### src/rtl/lfsr_rr_scheduler.sv
// Round-robin scheduler sharing one Fibonacci LFSR among NREQ requesters.
// Each grant delivers a fresh LENGTH-bit word produced by STEPS serial shifts.
module lfsr_rr_scheduler #(
  parameter int unsigned       LENGTH = 16,
  parameter logic [LENGTH-1:0] TAPS   = LENGTH'(53256),
  parameter int unsigned       NREQ   = 4,
  parameter int unsigned       STEPS  = LENGTH
) (
  input  logic              clk,
  input  logic              rst,
  input  logic              seed_load,
  input  logic [LENGTH-1:0] seed,
  input  logic [NREQ-1:0]   req,
  output logic [NREQ-1:0]   gnt,
  output logic [LENGTH-1:0] rnd_data,
  output logic              rnd_valid,
  output logic              busy,
  output logic              lockup
);

  localparam int unsigned PtrW = (NREQ > 1) ? $clog2(NREQ) : 1;
  localparam int unsigned CntW = (STEPS > 1) ? $clog2(STEPS) : 1;

  typedef enum logic [1:0] {StIdle, StShift, StGrant} state_e;

  state_e            state_q;
  logic [LENGTH-1:0] lfsr_q;
  logic [LENGTH-1:0] lfsr_shift;
  logic [PtrW-1:0]   rr_ptr_q;
  logic [PtrW-1:0]   win_q;
  logic [CntW-1:0]   cnt_q;
  logic [PtrW-1:0]   hi_idx;
  logic [PtrW-1:0]   lo_idx;
  logic              hi_found;
  logic [PtrW-1:0]   win_idx;

  always_comb begin
    lfsr_shift = {lfsr_q[LENGTH-2:0], ^(lfsr_q & TAPS)};
  end

  // Round-robin: lowest requester at or above rr_ptr wins, else wrap to the lowest overall.
  always_comb begin
    hi_idx   = '0;
    lo_idx   = '0;
    hi_found = 1'b0;
    for (int j = NREQ - 1; j >= 0; j--) begin
      if (req[j]) begin
        lo_idx = PtrW'(j);
        if (PtrW'(j) >= rr_ptr_q) begin
          hi_idx   = PtrW'(j);
          hi_found = 1'b1;
        end
      end
    end
    win_idx = hi_found ? hi_idx : lo_idx;
  end

  always_ff @(posedge clk or posedge rst) begin
    if (rst) begin
      state_q   <= StIdle;
      lfsr_q    <= LENGTH'(1);
      rr_ptr_q  <= '0;
      win_q     <= '0;
      cnt_q     <= '0;
      gnt       <= '0;
      rnd_data  <= '0;
      rnd_valid <= 1'b0;
      busy      <= 1'b0;
      lockup    <= 1'b0;
    end else begin
      gnt       <= '0;
      rnd_valid <= 1'b0;
      lockup    <= 1'b0;
      unique case (state_q)
        StIdle: begin
          if (seed_load) begin
            // An all-zero seed would freeze the LFSR, so substitute 1 and flag it.
            if (seed == '0) begin
              lfsr_q <= LENGTH'(1);
              lockup <= 1'b1;
            end else begin
              lfsr_q <= seed;
            end
          end else if (|req) begin
            win_q   <= win_idx;
            cnt_q   <= CntW'(STEPS - 1);
            state_q <= StShift;
            busy    <= 1'b1;
          end
        end
        StShift: begin
          lfsr_q <= lfsr_shift;
          if (cnt_q == '0) begin
            rnd_data   <= lfsr_shift;
            gnt[win_q] <= 1'b1;
            rnd_valid  <= 1'b1;
            state_q    <= StGrant;
          end else begin
            cnt_q <= cnt_q - 1'b1;
          end
        end
        StGrant: begin
          rr_ptr_q <= (win_q == PtrW'(NREQ - 1)) ? '0 : win_q + 1'b1;
          state_q  <= StIdle;
          busy     <= 1'b0;
        end
        default: state_q <= StIdle;
      endcase
    end
  end

endmodule

### config.mk
export PLATFORM = ihp-sg13g2
export DESIGN_NAME = lfsr_rr_scheduler
export DESIGN_NICKNAME = d
export VERILOG_FILES = /design/src/rtl/lfsr_rr_scheduler.sv
export SDC_FILE = /design/constraint.sdc
export NUM_CORES = 1
export LEC_CHECK = 0
export ABC_AREA = 1
export BUFFER_PORTS_ARGS = -buffer_cell sg13g2_buf_4
export CAP_MARGIN = 20
export CORE_MARGIN = 25
export CORE_UTILIZATION = 59
export DETAILED_ROUTE_END_ITERATION = 12
export GPL_ROUTABILITY_DRIVEN = 0
export GPL_TIMING_DRIVEN = 0
export PLACE_DENSITY_LB_ADDON = 0.1
export SETUP_SLACK_MARGIN = 0.15
export SLEW_MARGIN = 20
export SYNTH_ARGS = -nofsm -noshare
export SYNTH_HDL_FRONTEND = slang
export SYNTH_SLANG_ARGS = --single-unit
### constraint.sdc
create_clock -name clk -period 3.1 [get_ports clk]
set_input_delay 0.62 -clock clk [delete_from_list [all_inputs] [get_ports clk]]
set_output_delay 0.62 -clock clk [all_outputs]
set_load 0.05 [all_outputs]
### ihp-sg13g2_excerpts/config.mk
# Excerpt of ihp-sg13g2/config.mk
# A value set with ?= is a default, which the design's own settings replace.
export DONT_USE_CELLS += \
sg13g2_lgcp_1 \
sg13g2_sighold \
sg13g2_slgcp_1 \
sg13g2_dfrbp_2
export MIN_ROUTING_LAYER    ?= Metal2
export MAX_ROUTING_LAYER    ?= Metal5
### ihp-sg13g2_excerpts/tech.lef
# Excerpt of ihp-sg13g2/lef/sg13g2_tech.lef
LAYER Metal2
  TYPE ROUTING ;
  DIRECTION VERTICAL ;
  PITCH 0.48 ;
  WIDTH 0.20 ;
END Metal2
LAYER Metal3
  TYPE ROUTING ;
  DIRECTION HORIZONTAL ;
  PITCH 0.42 ;
  WIDTH 0.20 ;
END Metal3
LAYER Metal4
  TYPE ROUTING ;
  DIRECTION VERTICAL ;
  PITCH 0.48 ;
  WIDTH 0.20 ;
END Metal4
LAYER Metal5
  TYPE ROUTING ;
  DIRECTION HORIZONTAL ;
  PITCH 0.42 ;
  WIDTH 0.20 ;
END Metal5
# Excerpt of ihp-sg13g2/lef/sg13g2_stdcell.lef
SITE CoreSite
  CLASS CORE ;
  SIZE 0.48 BY 3.78 ;
END CoreSite
### ihp-sg13g2_excerpts/setRC.tcl
# Excerpt of ihp-sg13g2/setRC.tcl
# Resistance in kohm and capacitance in pF, per um of wire. Final timing uses extracted values instead.
set_layer_rc -layer Metal2 -resistance 2.53519E-03 -capacitance 1.69121E-04
set_layer_rc -layer Metal3 -resistance 1.54329E-03 -capacitance 1.82832E-04
set_layer_rc -layer Metal4 -resistance 6.31424E-04 -capacitance 1.66454E-04
set_layer_rc -layer Metal5 -resistance 6.84051E-04 -capacitance 8.57431E-05
set_wire_rc -signal -resistance 2.07259E-03 -capacitance 1.73072E-04
set_wire_rc -clock -resistance 2.48603E-03 -capacitance 1.44812E-04
### ihp-sg13g2_excerpts/cells.lib
/* An excerpt, not the whole library; the values are those that the flow read. It holds, for a
   selection of cell families, the type with the most total area after synthesis (run 1). It also
   covers part of the worst setup path after synthesis (run 1). Delay tables are given for some arcs
   of that path. Of an arc's conditions, only those that set its delay on the path are kept. The
   other tables are samples, cut to their first index points. Other cells, attributes and tables are
   omitted. */
/* ihp-sg13g2/lib/sg13g2_stdcell_typ_1p20V_25C.lib */
library (sg13g2_stdcell_typ_1p20V_25C) {
  delay_model : table_lookup;
  capacitive_load_unit (1,pf);
  leakage_power_unit : "1pW";
  time_unit : "1ns";
  voltage_unit : "1V";
  input_threshold_pct_fall : 50;
  input_threshold_pct_rise : 50;
  nom_temperature : 25;
  nom_voltage : 1.2;
  output_threshold_pct_fall : 50;
  output_threshold_pct_rise : 50;
  slew_lower_threshold_pct_fall : 20;
  slew_lower_threshold_pct_rise : 20;
  slew_upper_threshold_pct_fall : 80;
  slew_upper_threshold_pct_rise : 80;
  operating_conditions (sg13g2_stdcell_typ_1p20V_25C) {
    process : 1;
    temperature : 25;
    voltage : 1.2;
  }
  lu_table_template (TIMING_DELAY_7x7ds1) {
    variable_1 : input_net_transition;
    variable_2 : total_output_net_capacitance;
  }
  power_lut_template (passive_POWER_7x1ds1) {
    variable_1 : input_transition_time;
  }
  cell (sg13g2_a21oi_1) {
    area : 9.072;
    cell_leakage_power : 114.477;
    pin (Y) {
      direction : "output";
      function : "!((A1*A2)+B1)";
    }
    pin (A1) {
      direction : "input";
      capacitance : 0.00301392;
    }
    pin (A2) {
      direction : "input";
      capacitance : 0.00304949;
    }
    pin (B1) {
      direction : "input";
      capacitance : 0.00287829;
    }
  }
  cell (sg13g2_dfrbpq_1) {
    area : 48.9888;
    cell_leakage_power : 510.516;
    pin (Q) {
      direction : "output";
      function : "IQ";
    }
    pin (CLK) {
      direction : "input";
      capacitance : 0.00276968;
      internal_power () {
        rise_power (passive_POWER_7x1ds1) {
          index_1 ("0.0186, 0.0966, 0.174");
          values ( \
            "0.0110468, 0.0106605, 0.0106869" \
          );
        }
      }
    }
    pin (D) {
      direction : "input";
      capacitance : 0.00141962;
    }
    pin (RESET_B) {
      direction : "input";
      capacitance : 0.00508666;
    }
    ff (IQ,IQN) {
      clear : "RESET_B'";
      clocked_on : "CLK";
      next_state : "D";
    }
  }
  cell (sg13g2_nand2_1) {
    area : 7.2576;
    cell_leakage_power : 81.2456;
    pin (Y) {
      direction : "output";
      function : "!(A*B)";
    }
    pin (A) {
      direction : "input";
      capacitance : 0.00288593;
    }
    pin (B) {
      direction : "input";
      capacitance : 0.00297812;
    }
  }
  cell (sg13g2_nand2b_2) {
    area : 14.5152;
    pin (Y) {
      direction : "output";
      function : "!(!A_N*B)";
      timing () {
        related_pin : "A_N";
        timing_sense : positive_unate;
        timing_type : combinational;
        cell_fall (TIMING_DELAY_7x7ds1) {
          index_1 ("0.0186, 0.0966, 0.174, 0.3294, 0.6408, 1.263, 2.5074");
          index_2 ("0.001, 0.0468, 0.078, 0.1296, 0.216, 0.36, 0.6");
          values ( \
            "0.0842136, 0.188233, 0.254974, 0.364938, 0.548765, 0.855287, 1.36588", \
            "0.122387, 0.226631, 0.293458, 0.40356, 0.587554, 0.894106, 1.40512", \
            "0.148539, 0.254066, 0.320917, 0.431082, 0.615266, 0.92166, 1.43262", \
            "0.18721, 0.295218, 0.362141, 0.472347, 0.656424, 0.963047, 1.47398", \
            "0.240283, 0.354225, 0.421262, 0.53126, 0.715459, 1.02227, 1.53309", \
            "0.305728, 0.43165, 0.497936, 0.608675, 0.79228, 1.09934, 1.60973", \
            "0.386684, 0.53154, 0.601177, 0.71073, 0.894434, 1.20021, 1.71059" \
          );
        }
      }
    }
    pin (A_N) {
      direction : "input";
      capacitance : 0.00219968;
    }
    pin (B) {
      direction : "input";
      capacitance : 0.00561566;
    }
  }
  cell (sg13g2_nor2_1) {
    area : 7.2576;
    cell_leakage_power : 82.9235;
    pin (Y) {
      direction : "output";
      function : "!(A+B)";
    }
    pin (A) {
      direction : "input";
      capacitance : 0.00304068;
    }
    pin (B) {
      direction : "input";
      capacitance : 0.00291906;
    }
  }
  cell (sg13g2_o21ai_1) {
    area : 9.072;
    cell_leakage_power : 126.64;
    pin (Y) {
      direction : "output";
      function : "!((A1+A2)*B1)";
      timing () {
        related_pin : "A2";
        timing_sense : negative_unate;
        timing_type : combinational;
        cell_rise (TIMING_DELAY_7x7ds1) {
          index_1 ("0.0186, 0.0966, 0.174, 0.3294, 0.6408, 1.263, 2.5074");
          index_2 ("0.001, 0.0234, 0.039, 0.0648, 0.108, 0.18, 0.3");
          values ( \
            "0.0584838, 0.216364, 0.323736, 0.501108, 0.797254, 1.29094, 2.11355", \
            "0.0878974, 0.251992, 0.359716, 0.537206, 0.834034, 1.32767, 2.1505", \
            "0.108542, 0.286795, 0.394957, 0.572486, 0.869307, 1.3633, 2.186", \
            "0.138326, 0.351492, 0.466028, 0.646014, 0.942668, 1.43697, 2.25916", \
            "0.182284, 0.454787, 0.590403, 0.787454, 1.09313, 1.58775, 2.4096", \
            "0.246029, 0.602823, 0.773941, 1.01491, 1.36082, 1.8818, 2.7062", \
            "0.341258, 0.812032, 1.03885, 1.34698, 1.78162, 2.39048, 3.28783" \
          );
        }
      }
      timing () {
        related_pin : "B1";
        timing_sense : negative_unate;
        timing_type : combinational;
        when : "(!A1 * A2)";
        cell_fall (TIMING_DELAY_7x7ds1) {
          index_1 ("0.0186, 0.0966, 0.174, 0.3294, 0.6408, 1.263, 2.5074");
          index_2 ("0.001, 0.0234, 0.039, 0.0648, 0.108, 0.18, 0.3");
          values ( \
            "0.0305325, 0.125421, 0.189685, 0.295857, 0.473533, 0.769475, 1.2627", \
            "0.0513187, 0.164905, 0.230136, 0.336448, 0.514298, 0.81075, 1.30396", \
            "0.0623565, 0.198658, 0.268314, 0.376429, 0.554242, 0.850408, 1.34397", \
            "0.0764785, 0.250706, 0.332275, 0.450627, 0.633447, 0.929889, 1.42266", \
            "0.0946925, 0.325776, 0.429484, 0.57201, 0.778373, 1.08925, 1.58432", \
            "0.116567, 0.429012, 0.565673, 0.750947, 1.00547, 1.36629, 1.89842", \
            "0.139551, 0.558188, 0.747135, 0.995308, 1.33004, 1.78661, 2.42144" \
          );
        }
      }
    }
    pin (A1) {
      direction : "input";
      capacitance : 0.00337155;
    }
    pin (A2) {
      direction : "input";
      capacitance : 0.0033406;
    }
    pin (B1) {
      direction : "input";
      capacitance : 0.00320963;
    }
  }
}
* Cells and area after synthesis (run 1), for the excerpt's cell types
** Cells by type
- dfrbpq_1 :: number 49, total area 2400.5 µm²
- o21ai_1 :: number 43, total area 390.1 µm²
- nor2_1 :: number 48, total area 348.4 µm²
- nand2_1 :: number 41, total area 297.6 µm²
- a21oi_1 :: number 18, total area 163.3 µm²
- nand2b_2 :: number 1, total area 14.5 µm²
- other types (16) :: number 63, total area 529.8 µm²
- all cells :: number 263, total area 4144.1 µm²

* Worst setup path after synthesis (run 1), arc by arc
Ideal clock, no wire load.
** Start of the path
- Path kind :: input to register
- Input arrival :: 0.6200 ns
** Arc by arc
- nand2b_2 :: arc A_N -> Y, edges fall -> fall, input transition 0.0000 ns, fanout 2, output load 0.0060 pF, cell delay 0.0865 ns
- o21ai_1 :: arc A2 -> Y, edges fall -> rise, input transition 0.0341 ns, fanout 7, output load 0.0237 pF, cell delay 0.2252 ns
- nand2_2 :: arc B -> Y, edges rise -> fall, input transition 0.2643 ns, fanout 7, output load 0.0202 pF, cell delay 0.1440 ns
- o21ai_1 :: arc B1 -> Y, edges fall -> rise, input transition 0.0990 ns, fanout 1, output load 0.0033 pF, cell delay 0.0604 ns
- o21ai_1 :: arc B1 -> Y, edges rise -> fall, input transition 0.0727 ns, fanout 1, output load 0.0014 pF, cell delay 0.0470 ns
** End of the path
- Arrival :: 1.1832 ns
- Required time :: 2.9780 ns
- Slack :: 1.7948 ns

==> flow_summary_export.csv, run 1 <==
group,metric,value,unit
die,die_area,17900,sq um
worst_setup_path,worstPathRequired,3150,ps
worst_setup_path,slowest_stage,"buf_1",
synth,synth_top_area_share,57.9,%
worst_setup_path,cp_cell_sequence,"buf_4, inv_1, buf_1, buf_1, buf_1",
sta,tightest_slew,345,ps
synth,synth.area.top_cells,"dfrbpq_1, o21ai_1, nor2_1",
sta,drv_fanout,0,
clock_tree,cts_buffer_depth,2,
sta,period_share,45.1,%
worst_hold_path,hp-class,"flop to flop",
synth,yosys.area.top_type,"dfrbpq_1",
sta,rsz0062_at_grt,"false",
die,rows,21,
global_routing,grt-ovfl-total,0,
clock_tree,cts_setup_buffers,0,
sta,slew_violations,0,
global_routing,first_global_vias,2051,
pwr,clkPwrFrac,10.3,%
synth,synth_area,4140,sq um
clock_tree,root_buffer,"buf_4",
sta,fin_crit,1400,ps
drt,dr.first_iter.drc_count,126,
cells_and_area,area_growth,22.8,%
placed_design,portBuffers,45,
worst_setup_path,rr_startpoint,"state_q[0]",
pwr,p_sw_share,32.1,%
global_routing,grt_pass1_wl,13.0,mm
synth,yosysUniqueCellTypes,22,
sta,hold_viol_final,0,
worst_setup_path,crit_arrival,1440,ps
synth,syn_avg_cell_area,15.8,sq um
drt,drt-total-wl,8.16,mm
clock_tree,cts_tree,"built",
die,die_x,134,um
drt,dr.pass1.iters,4,
worst_hold_path,hold-path-cell-count,2,
synth,yosysSeqAreaShare,57.9,%
drt,drcViolationCount,0,
clock_tree,cts_buffers,9,
clock_tree,clkLatencyLatePin,230,ps
run_status,outcome,"finished, final reports clean",
placed_design,dp_hpwl,6.51,mm
cells_and_area,final-instance-count-excl-fill,341,
worst_setup_path,slowest_delay,250,ps
synth,synthCells,263,
worst_setup_path,worst-setup-path-type,"input port to asynchronous set/reset pin",
worst_setup_path,reg2reg_to,"rnd_data[3]",
cells_and_area,nFillCells,284,
cells_and_area,layout.nets,359,
pwr,ir_drop,3.40,mV
die,core_area,6590,sq um
clock_tree,htree_levels,3,
clock_tree,cts_sinks,49,
sta,setup_viol_count_final,0,
drt,vias_per_cell,5.67,
cells_and_area,num_antenna_cells,0,
pwr,p_per_area,484,nW/um^2
worst_setup_path,cp-end-kind,"asynchronous set/reset pin",
die,ios,46,
drt,wl_per_cell,23.9,um
worst_setup_path,crit_fanout,8,
worst_setup_path,reg2reg_slack,1710,ps
worst_setup_path,crit_family,"buffers and inverters",
die,die_height,134,um
worst_setup_path,worstRegToRegCells,9,
pwr,seq_power_share,55.2,%
worst_setup_path,cp_common_cell,"buf_1",
clock_tree,cts_hold_buf,0,
placed_design,dp_cells,325,
clock_tree,cts_resized,0,
drt,num_vias,1935,
worst_hold_path,hp-start,"lfsr_q[13]",
synth,yosys_warnings,1,
synth,ys_ff_latch,49,
cells_and_area,multi_input_area,1480,sq um
pwr,p_leak,129,nW
die,start_util,62.9,%
synth,syn-num-nets,286,
sta,slew_headroom,86.3,%
cells_and_area,final_cell_mix,"buf_4, dfrbpq_1, nor2_1",
sta,skew,9.98,ps
pwr,comb_power_share,34.5,%
pwr,internal_power,1.67,mW
worst_setup_path,path_buf_inv,5,
pwr,total_power,2.47,mW
worst_setup_path,worstSetupStartpointType,"input port",
run,cap_viol_max_count,0,
drt,final_antenna_net_count,0,
global_routing,grtUsageTotal,6.61,%
sta,fin_tns_setup,0,ps
pwr,switchingPower,0.791,mW
cells_and_area,mostFrequentLayoutCell,"buf_4",
clock_tree,clk_pin_slew,50,ps
global_routing,grt_max_degree,9,
die,n_tap_cell,0,
cells_and_area,layout-drive-gt1-share,20.5,%
cells_and_area,ff_latch_area,2400,sq um
worst_hold_path,worstHoldEndpoint,"lfsr_q[13]",
global_routing,antenna_found_initial,0,
sta,clock.fmax,715,MHz
area by class of cell:
cell class	instances	area share (%)
flip-flops and latches	49	47.2
repair buffers	62	15.3
multi-input cells	174	29.1
inverters	32	3.53
clock inverters	7	0.749
plain buffers	8	1.64
clock buffers	9	2.57
cells in the mapped netlist (all sizes together):
| library cell | instances |
|---|---|
| mux2 | 1 |
| inv | 32 |
| nand3 | 3 |
| nand2 | 44 |
| nor2 | 49 |
| xor2 | 2 |
| dfrbpq | 49 |
| buf | 8 |
| nor4 | 1 |
| and2 | 2 |
| nor3 | 6 |
| o21ai | 43 |
| nand2b | 1 |
| a21oi | 19 |
| xnor2 | 3 |
cell families after synthesis:
family / share of synthesized area (%)
AO/OA/AOI/OAI: 13.7
XOR/XNOR: 1.75
buffers and inverters: 6.35
flip-flops: 57.9
multiplexers: 0.438
AND/OR/NAND/NOR: 19.8
per-stage QoR:
step / hold slack [ps] / util (%) / worst slack, ps / instance area, sq um
floorplan: 262 / - / 1420 / 4140
global route: 324 / 77.2 / 1540 / 5090
global placement: 279 / 72.8 / 1070 / 4800
CTS: 301 / 77.2 / 1680 / 5090
detailed placement: 285 / 74.6 / 1440 / 4920
finish: 305 / 77.2 / 1700 / 5090
per-layer routing:
metal / GRT usage (%) / routed length, um / up-vias
Metal3: 10.9 / 3840 / 27
Metal1: - / - / 1032
Metal4: 0.181 / 205 / 0
Metal5: 0 / 0 / -
Metal2: 16.0 / 4110 / 876
worst max path at each step:
stage / cells after the start / slack, ps / endpoint / startpoint
detailed placement: 5 / 1440 / lfsr_q[2] / rst
global route: 9 / 1540 / rnd_data[3] / state_q[0]
floorplan: 1 / 1420 / busy / rst
CTS: 5 / 1680 / rnd_data[1] / rst
finish: 5 / 1700 / rnd_data[2] / rst
global placement: 2 / 1070 / rnd_data[8] / rst
worst register-to-register path, stage by stage, from the launching register on:
cell	delay [ps]
dfrbpq_1	220
inv_2	50
nor2_1	100
inv_2	50
buf_1	160
nor2_2	200
buf_2	140
buf_1	170
nor2_1	70
a21oi_1	80
registers in the layout, summed over array words and instances (netlist names):
register / flops
win_q: 2
busy: 1
rnd_valid: 1
state_q: 2
rr_ptr_q: 2
cnt_q: 4
rnd_data: 16
lfsr_q: 16
gnt: 4
lockup: 1
power by group through the flow:
stage | registers, mW | clock network, mW | logic, mW
2_1_floorplan | 1.52 | 0 | 0.393
3_3_place_gp | 1.37 | 0 | 0.804
3_5_place_dp | 1.38 | 0 | 0.848
4_1_cts | 1.36 | 0.259 | 0.856
5_1_grt | 1.39 | 0.279 | 0.933
6_report | 1.36 | 0.253 | 0.850
Power figures use the tool's default switching activity.
==> inputs of run 2 (changes only) <==
CORE_UTILIZATION = 55   (was 59)
clock period = 1.4 ns   (was 3.1 ns; I/O delays follow)
==> run 2 against run 1 <==
Net effect: register-to-register slack worse by 1500 ps; sequential share of layout area down 0.31 points; critical path depth up 4; global-route usage down 0.81 points; count of clock-buffer cells in the layout unchanged; clock power up 120%; largest cell class unchanged; sequential power up 120%; worst hold slack worse by 56 ps; first-iteration DRC count down 15%; wire length down 2.3%.
==> flow_summary_export.csv, run 2 (synthesis results as in run 1) <==
group,metric,value,unit
global_routing,grt_pass1_wl,12.4,mm
cells_and_area,nFillCells,333,
worst_setup_path,cp_common_cell,"buf_2",
clock_tree,clkLatencyLatePin,230,ps
pwr,ir_drop,7.31,mV
clock_tree,root_buffer,"buf_4",
worst_setup_path,crit_arrival,1260,ps
placed_design,portBuffers,45,
worst_hold_path,hp-class,"input port to flop",
sta,skew,4.46,ps
worst_setup_path,slowest_stage,"dfrbpq_2",
cells_and_area,finish.utilization,71.8,%
global_routing,grt_max_degree,9,
die,rows,22,
cells_and_area,final_area,5130,sq um
sta,fin_crit,1150,ps
die,core_area,7150,sq um
drt,vias_per_cell,5.56,
sta,slew_violations,0,
worst_setup_path,worstSetupStartpointType,"flop",
sta,setup_slack,250,ps
worst_setup_path,path_buf_inv,6,
run_status,outcome,"finished, final reports clean",
die,die_area,18700,sq um
drt,drt-total-wl,7.97,mm
drt,dr.pass1.iters,4,
cells_and_area,multi_input_area,1480,sq um
cells_and_area,mostFrequentLayoutCell,"buf_4",
worst_setup_path,cp_cell_sequence,"inv_2, nor2_1, inv_2, buf_2, nor2_2, buf_1, buf_2, buf_2, a21oi_1",
cells_and_area,biggestRegsByFlops,"lfsr_q x16, rnd_data x16",
pwr,p_leak,161,nW
clock_tree,cts_buffer_depth,2,
sta,period_share,82.2,%
sta,hold_viol_final,0,
sta,clock.fmax,869,MHz
global_routing,grtUsageTotal,5.81,%
clock_tree,cts_hold_buf,0,
clock_tree,cts_sinks,49,
placed_design,dp_hpwl,6.28,mm
drt,num_vias,1914,
pwr,p_per_area,1070,nW/um^2
cells_and_area,final_cell_mix,"buf_4, nor2_1, dfrbpq_1",
worst_setup_path,slowest_delay,210,ps
clock_tree,htree_levels,3,
placed_design,dp_slack,83.4,ps
run,cap_viol_max_count,0,
cells_and_area,area_growth,23.7,%
die,die_height,137,um
global_routing,first_global_vias,1970,
worst_setup_path,worstPathRequired,1510,ps
drt,dr.first_iter.drc_count,107,
sta,slew_headroom,86.0,%
global_routing,antenna_found_initial,0,
die,start_util,58.0,%
die,ios,46,
drt,drcViolationCount,0,
die,n_tap_cell,0,
cells_and_area,layout-drive-gt1-share,23.0,%
global_routing,grt-ovfl-total,0,
worst_setup_path,crit_family,"buffers and inverters",
cells_and_area,layout.nets,362,
sta,fin_tns_setup,0,ps
placed_design,dpl_cell_area,4920,sq um
clock_tree,clk_pin_slew,50,ps
drt,final_antenna_net_count,0,
drt,wl_per_cell,23.2,um
sta,setup_viol_count_final,0,
cells_and_area,num_antenna_cells,0,
sta,rsz0062_at_grt,"false",
sta,drv_fanout,0,
clock_tree,cts_buffers,9,
cells_and_area,ff_latch_area,2400,sq um
worst_setup_path,crit_fanout,8,
sta,tightest_slew,352,ps
worst_setup_path,cp-end-kind,"flop",
worst_setup_path,worst-setup-path-type,"flop to flop",
clock_tree,cts_tree,"built",
die,die_x,137,um
[run 2: report_power, final]
part | switching, mW | total [mW] | internal [mW]
sequential | 0.296 | 3.03 | 2.73
clock | 0.308 | 0.560 | 0.252
combinational | 1.14 | 1.88 | 0.741
total | 1.75 | 5.47 | 3.72
[run 2: worst min-delay path: stages]
cell and delay, ps:
buf_4 60, inv_1 50, nor4_1 50
[run 2: layout make-up]
class	instances	area share, %
Timing Repair Buffer	65	15.8
Inverter	32	3.54
Clock buffer	9	2.55
Buffer	8	1.63
Clock inverter	7	0.743
Sequential cell	49	46.9
Multi-Input combinational cell	174	28.9
[run 2: final timing paths]
path | startpoint | end | slack, ps | depth (start not counted)
max | state_q[0] | rnd_data[9] | 250 | 9
min | seed_load | lockup | 250 | 3
max reg2reg | state_q[0] | rnd_data[9] | 250 | 9
min reg2reg | state_q[0] | lockup | 290 | 1
max in group asynchronous | rst | rnd_data[10] | 370 | 5
min in group asynchronous | rst | state_q[0] | 450 | 3
[run 2: metrics by stage]
step | std cells | power (mW) | hold WS, ps
finish | 344 | 5.47 | 249
global route | 344 | 5.77 | 240
CTS | 343 | 5.48 | 236
detailed placement | 325 | 4.91 | 283
global placement | 308 | 4.82 | 281
floorplan | 263 | 4.23 | 262
[run 2: timing repair]
item / in CTS / in global routing
pin swaps: 1 / 1
gates resized for setup: 3 / 5
setup buffers: 2 / 1
setup endpoints to repair: 21 / 28
gates cloned: 0 / 0
[run 2: metal layers]
layer	wire length, um	up-vias	track usage [%]	part of all wire, %
Metal1	-	1034	-	-
Metal2	4160	857	13.8	52
Metal3	3730	21	9.80	47
Metal4	72	2	0	0.90
Metal5	7	-	0	0.088
==> inputs of run 3 (changes only) <==
CORE_ASPECT_RATIO = 2   (was unset)
CORE_UTILIZATION = 50   (was 55)
clock period = 1 ns   (was 1.4 ns; I/O delays follow)
==> run 3 against run 2 <==
Net effect: critical path depth is 1 higher; count of clock-buffer cells in the layout unchanged; clock power is 41% higher; register-to-register slack got worse by 250 ps; first-iteration DRC count up 93%; combinational power grew 100%; total power grew 64%; sequential share of layout area down 8.3 points; critical endpoint is now lfsr_q[13]; worst hold slack got worse by 88 ps; critical path type unchanged; wire length rose by 27%; largest power group unchanged.
==> flow_summary_export.csv, run 3 (synthesis results as in run 1) <==
group,metric,value,unit
run_status,outcome,"finished, final reports clean",
worst_setup_path,slowest_delay,210,ps
cells_and_area,mostFrequentLayoutCell,"buf_4",
worst_hold_path,hold-path-cell-count,3,
worst_hold_path,hp-start,"seed_load",
sta,skew,5.06,ps
die,ios,46,
pwr,p_per_area,1440,nW/um^2
worst_setup_path,worstSetupStartpointType,"flop",
worst_setup_path,cp_cell_sequence,"inv_4, buf_1, a21oi_2, inv_2, buf_1, buf_1, buf_1, buf_1, nand2_1, o21ai_1",
cells_and_area,num_antenna_cells,0,
sta,tightest_slew,236,ps
worst_setup_path,rr_startpoint,"state_q[0]",
worst_setup_path,worstRegToRegCells,10,
clock_tree,clkLatencyLatePin,230,ps
clock_tree,clk_pin_slew,50,ps
run,cap_viol_max_count,0,
global_routing,grt_max_degree,9,
worst_setup_path,crit_arrival,1090,ps
sta,clock.fmax,1000,MHz
worst_setup_path,worst-setup-path-type,"flop to flop",
worst_setup_path,reg2reg_to,"lfsr_q[13]",
global_routing,grt_pass1_wl,14.3,mm
worst_hold_path,hp-class,"input port to flop",
sta,setup_viol_count_final,0,
pwr,ir_drop,6.53,mV
drt,final_antenna_net_count,0,
placed_design,portBuffers,45,
die,rows,33,
pwr,p_leak,169,nW
drt,wl_metal2,6.02,mm
worst_setup_path,crit_fanout,4,
die,start_util,52.0,%
placed_design,dp_hpwl,7.02,mm
global_routing,grt-ovfl-total,0,
cells_and_area,nFillCells,324,
clock_tree,cts_sinks,49,
cells_and_area,final-instance-count-excl-fill,383,
worst_setup_path,worstPathRequired,1090,ps
clock_tree,cts_tree,"built",
worst_setup_path,reg2reg_slack,0.4,ps
drt,drcViolationCount,0,
cells_and_area,area_growth,50.7,%
cells_and_area,layout-drive-gt1-share,41.5,%
cells_and_area,layout.nets,401,
die,die_area,20400,sq um
sta,rsz0062_at_grt,"true",
cells_and_area,final_cell_mix,"buf_4, dfrbpq_1, o21ai_1",
worst_setup_path,cp-end-kind,"flop",
drt,drt-total-wl,10.1,mm
global_routing,grtUsageTotal,6.76,%
sta,hold_viol_final,0,
die,die_height,179,um
worst_hold_path,worstHoldEndpoint,"lockup",
global_routing,first_global_vias,2053,
sta,slew_headroom,90.6,%
drt,wl_per_cell,26.5,um
worst_setup_path,slowest_stage,"dfrbpq_2",
drt,dr.pass1.iters,4,
placed_design,dp_cells,326,
drt,wl_metal4,613,um
cells_and_area,biggestRegsByFlops,"lfsr_q x16, rnd_data x16",
drt,wl_metal3,3.51,mm
drt,num_vias,2210,
die,core_area,7960,sq um
clock_tree,cts_buffer_depth,2,
clock_tree,cts_buffers,9,
sta,drv_fanout,0,
die,n_tap_cell,0,
global_routing,antenna_found_initial,0,
clock_tree,htree_levels,3,
drt,vias_per_cell,5.77,
worst_setup_path,cp_common_cell,"buf_1",
die,die_x,114,um
sta,slew_violations,0,
sta,fin_crit,1000,ps
cells_and_area,finish.utilization,78.4,%
clock_tree,root_buffer,"buf_4",
sta,period_share,100,%
drt,dr.first_iter.drc_count,207,
==> run 3: report_power, final <==
part	total [mW]	switching, mW	internal (mW)
Combinational	3.84	1.98	1.86
Clock	0.787	0.434	0.353
Sequential	4.33	0.501	3.83
Total	8.96	2.92	6.04
==> run 3: critical path, delay by kind of cell (launching register included) <==
kind                   cells  cell delay [ps]
DFF                        1              210
AOI/OAI and AO/OA          2              150
and+or+nand+nor            1               50
buffers and inverters      7              440
==> run 3: repair_timing <==
action                                  4_1_cts  5_1_grt
gates resized for setup                      57       63
setup buffers                                23       18
pin swaps                                    11       18
hold buffers                                  0        0
endpoints found under the setup margin       68       45
==> run 3: how the worst max path moves through the flow <==
| stage | from | end | cells after the start |
|---|---|---|---|
| after global routing | state_q[0] | lfsr_q[13] | 10 |
| after floorplan | req[1] | cnt_q[1] | 5 |
| final | state_q[0] | lfsr_q[13] | 10 |
| after CTS | state_q[0] | rnd_data[3] | 10 |
| after detailed placement | state_q[0] | rnd_data[12] | 9 |
| after global placement | req[1] | cnt_q[1] | 6 |
==> run 3: routing by layer <==
layer	GRT usage, %	up-vias	share of wire (%)
Metal1	-	1124	-
Metal2	19.9	997	59
Metal3	8.42	89	35
Metal4	0	0	6.0
Metal5	0	-	0
==> run 3: final cells by class <==
cell class              instances  area, sq um  area share (%)
plain buffers                   8          247            3.95
clock buffers                   9          131            2.09
clock inverters                 7         38.1           0.610
inverters                      32          189            3.02
multi-input cells             174         1700            27.2
flip-flops and latches         49         2410            38.6
repair buffers                104         1530            24.6
==> run 3: stage by stage <==
step	area [sq um]	worst slack (ps)	setup TNS [ps]	total power [mW]	hold slack, ps
2_1_floorplan	4200	115	0	5.97	260
3_3_place_gp	4850	-128	-3700	6.81	280
3_5_place_dp	4980	-453	-12420	6.95	288
4_1_cts	5740	29.1	0	8.27	151
5_1_grt	6240	-77.4	-483	9.42	141
6_report	6240	0.401	0	8.96	161
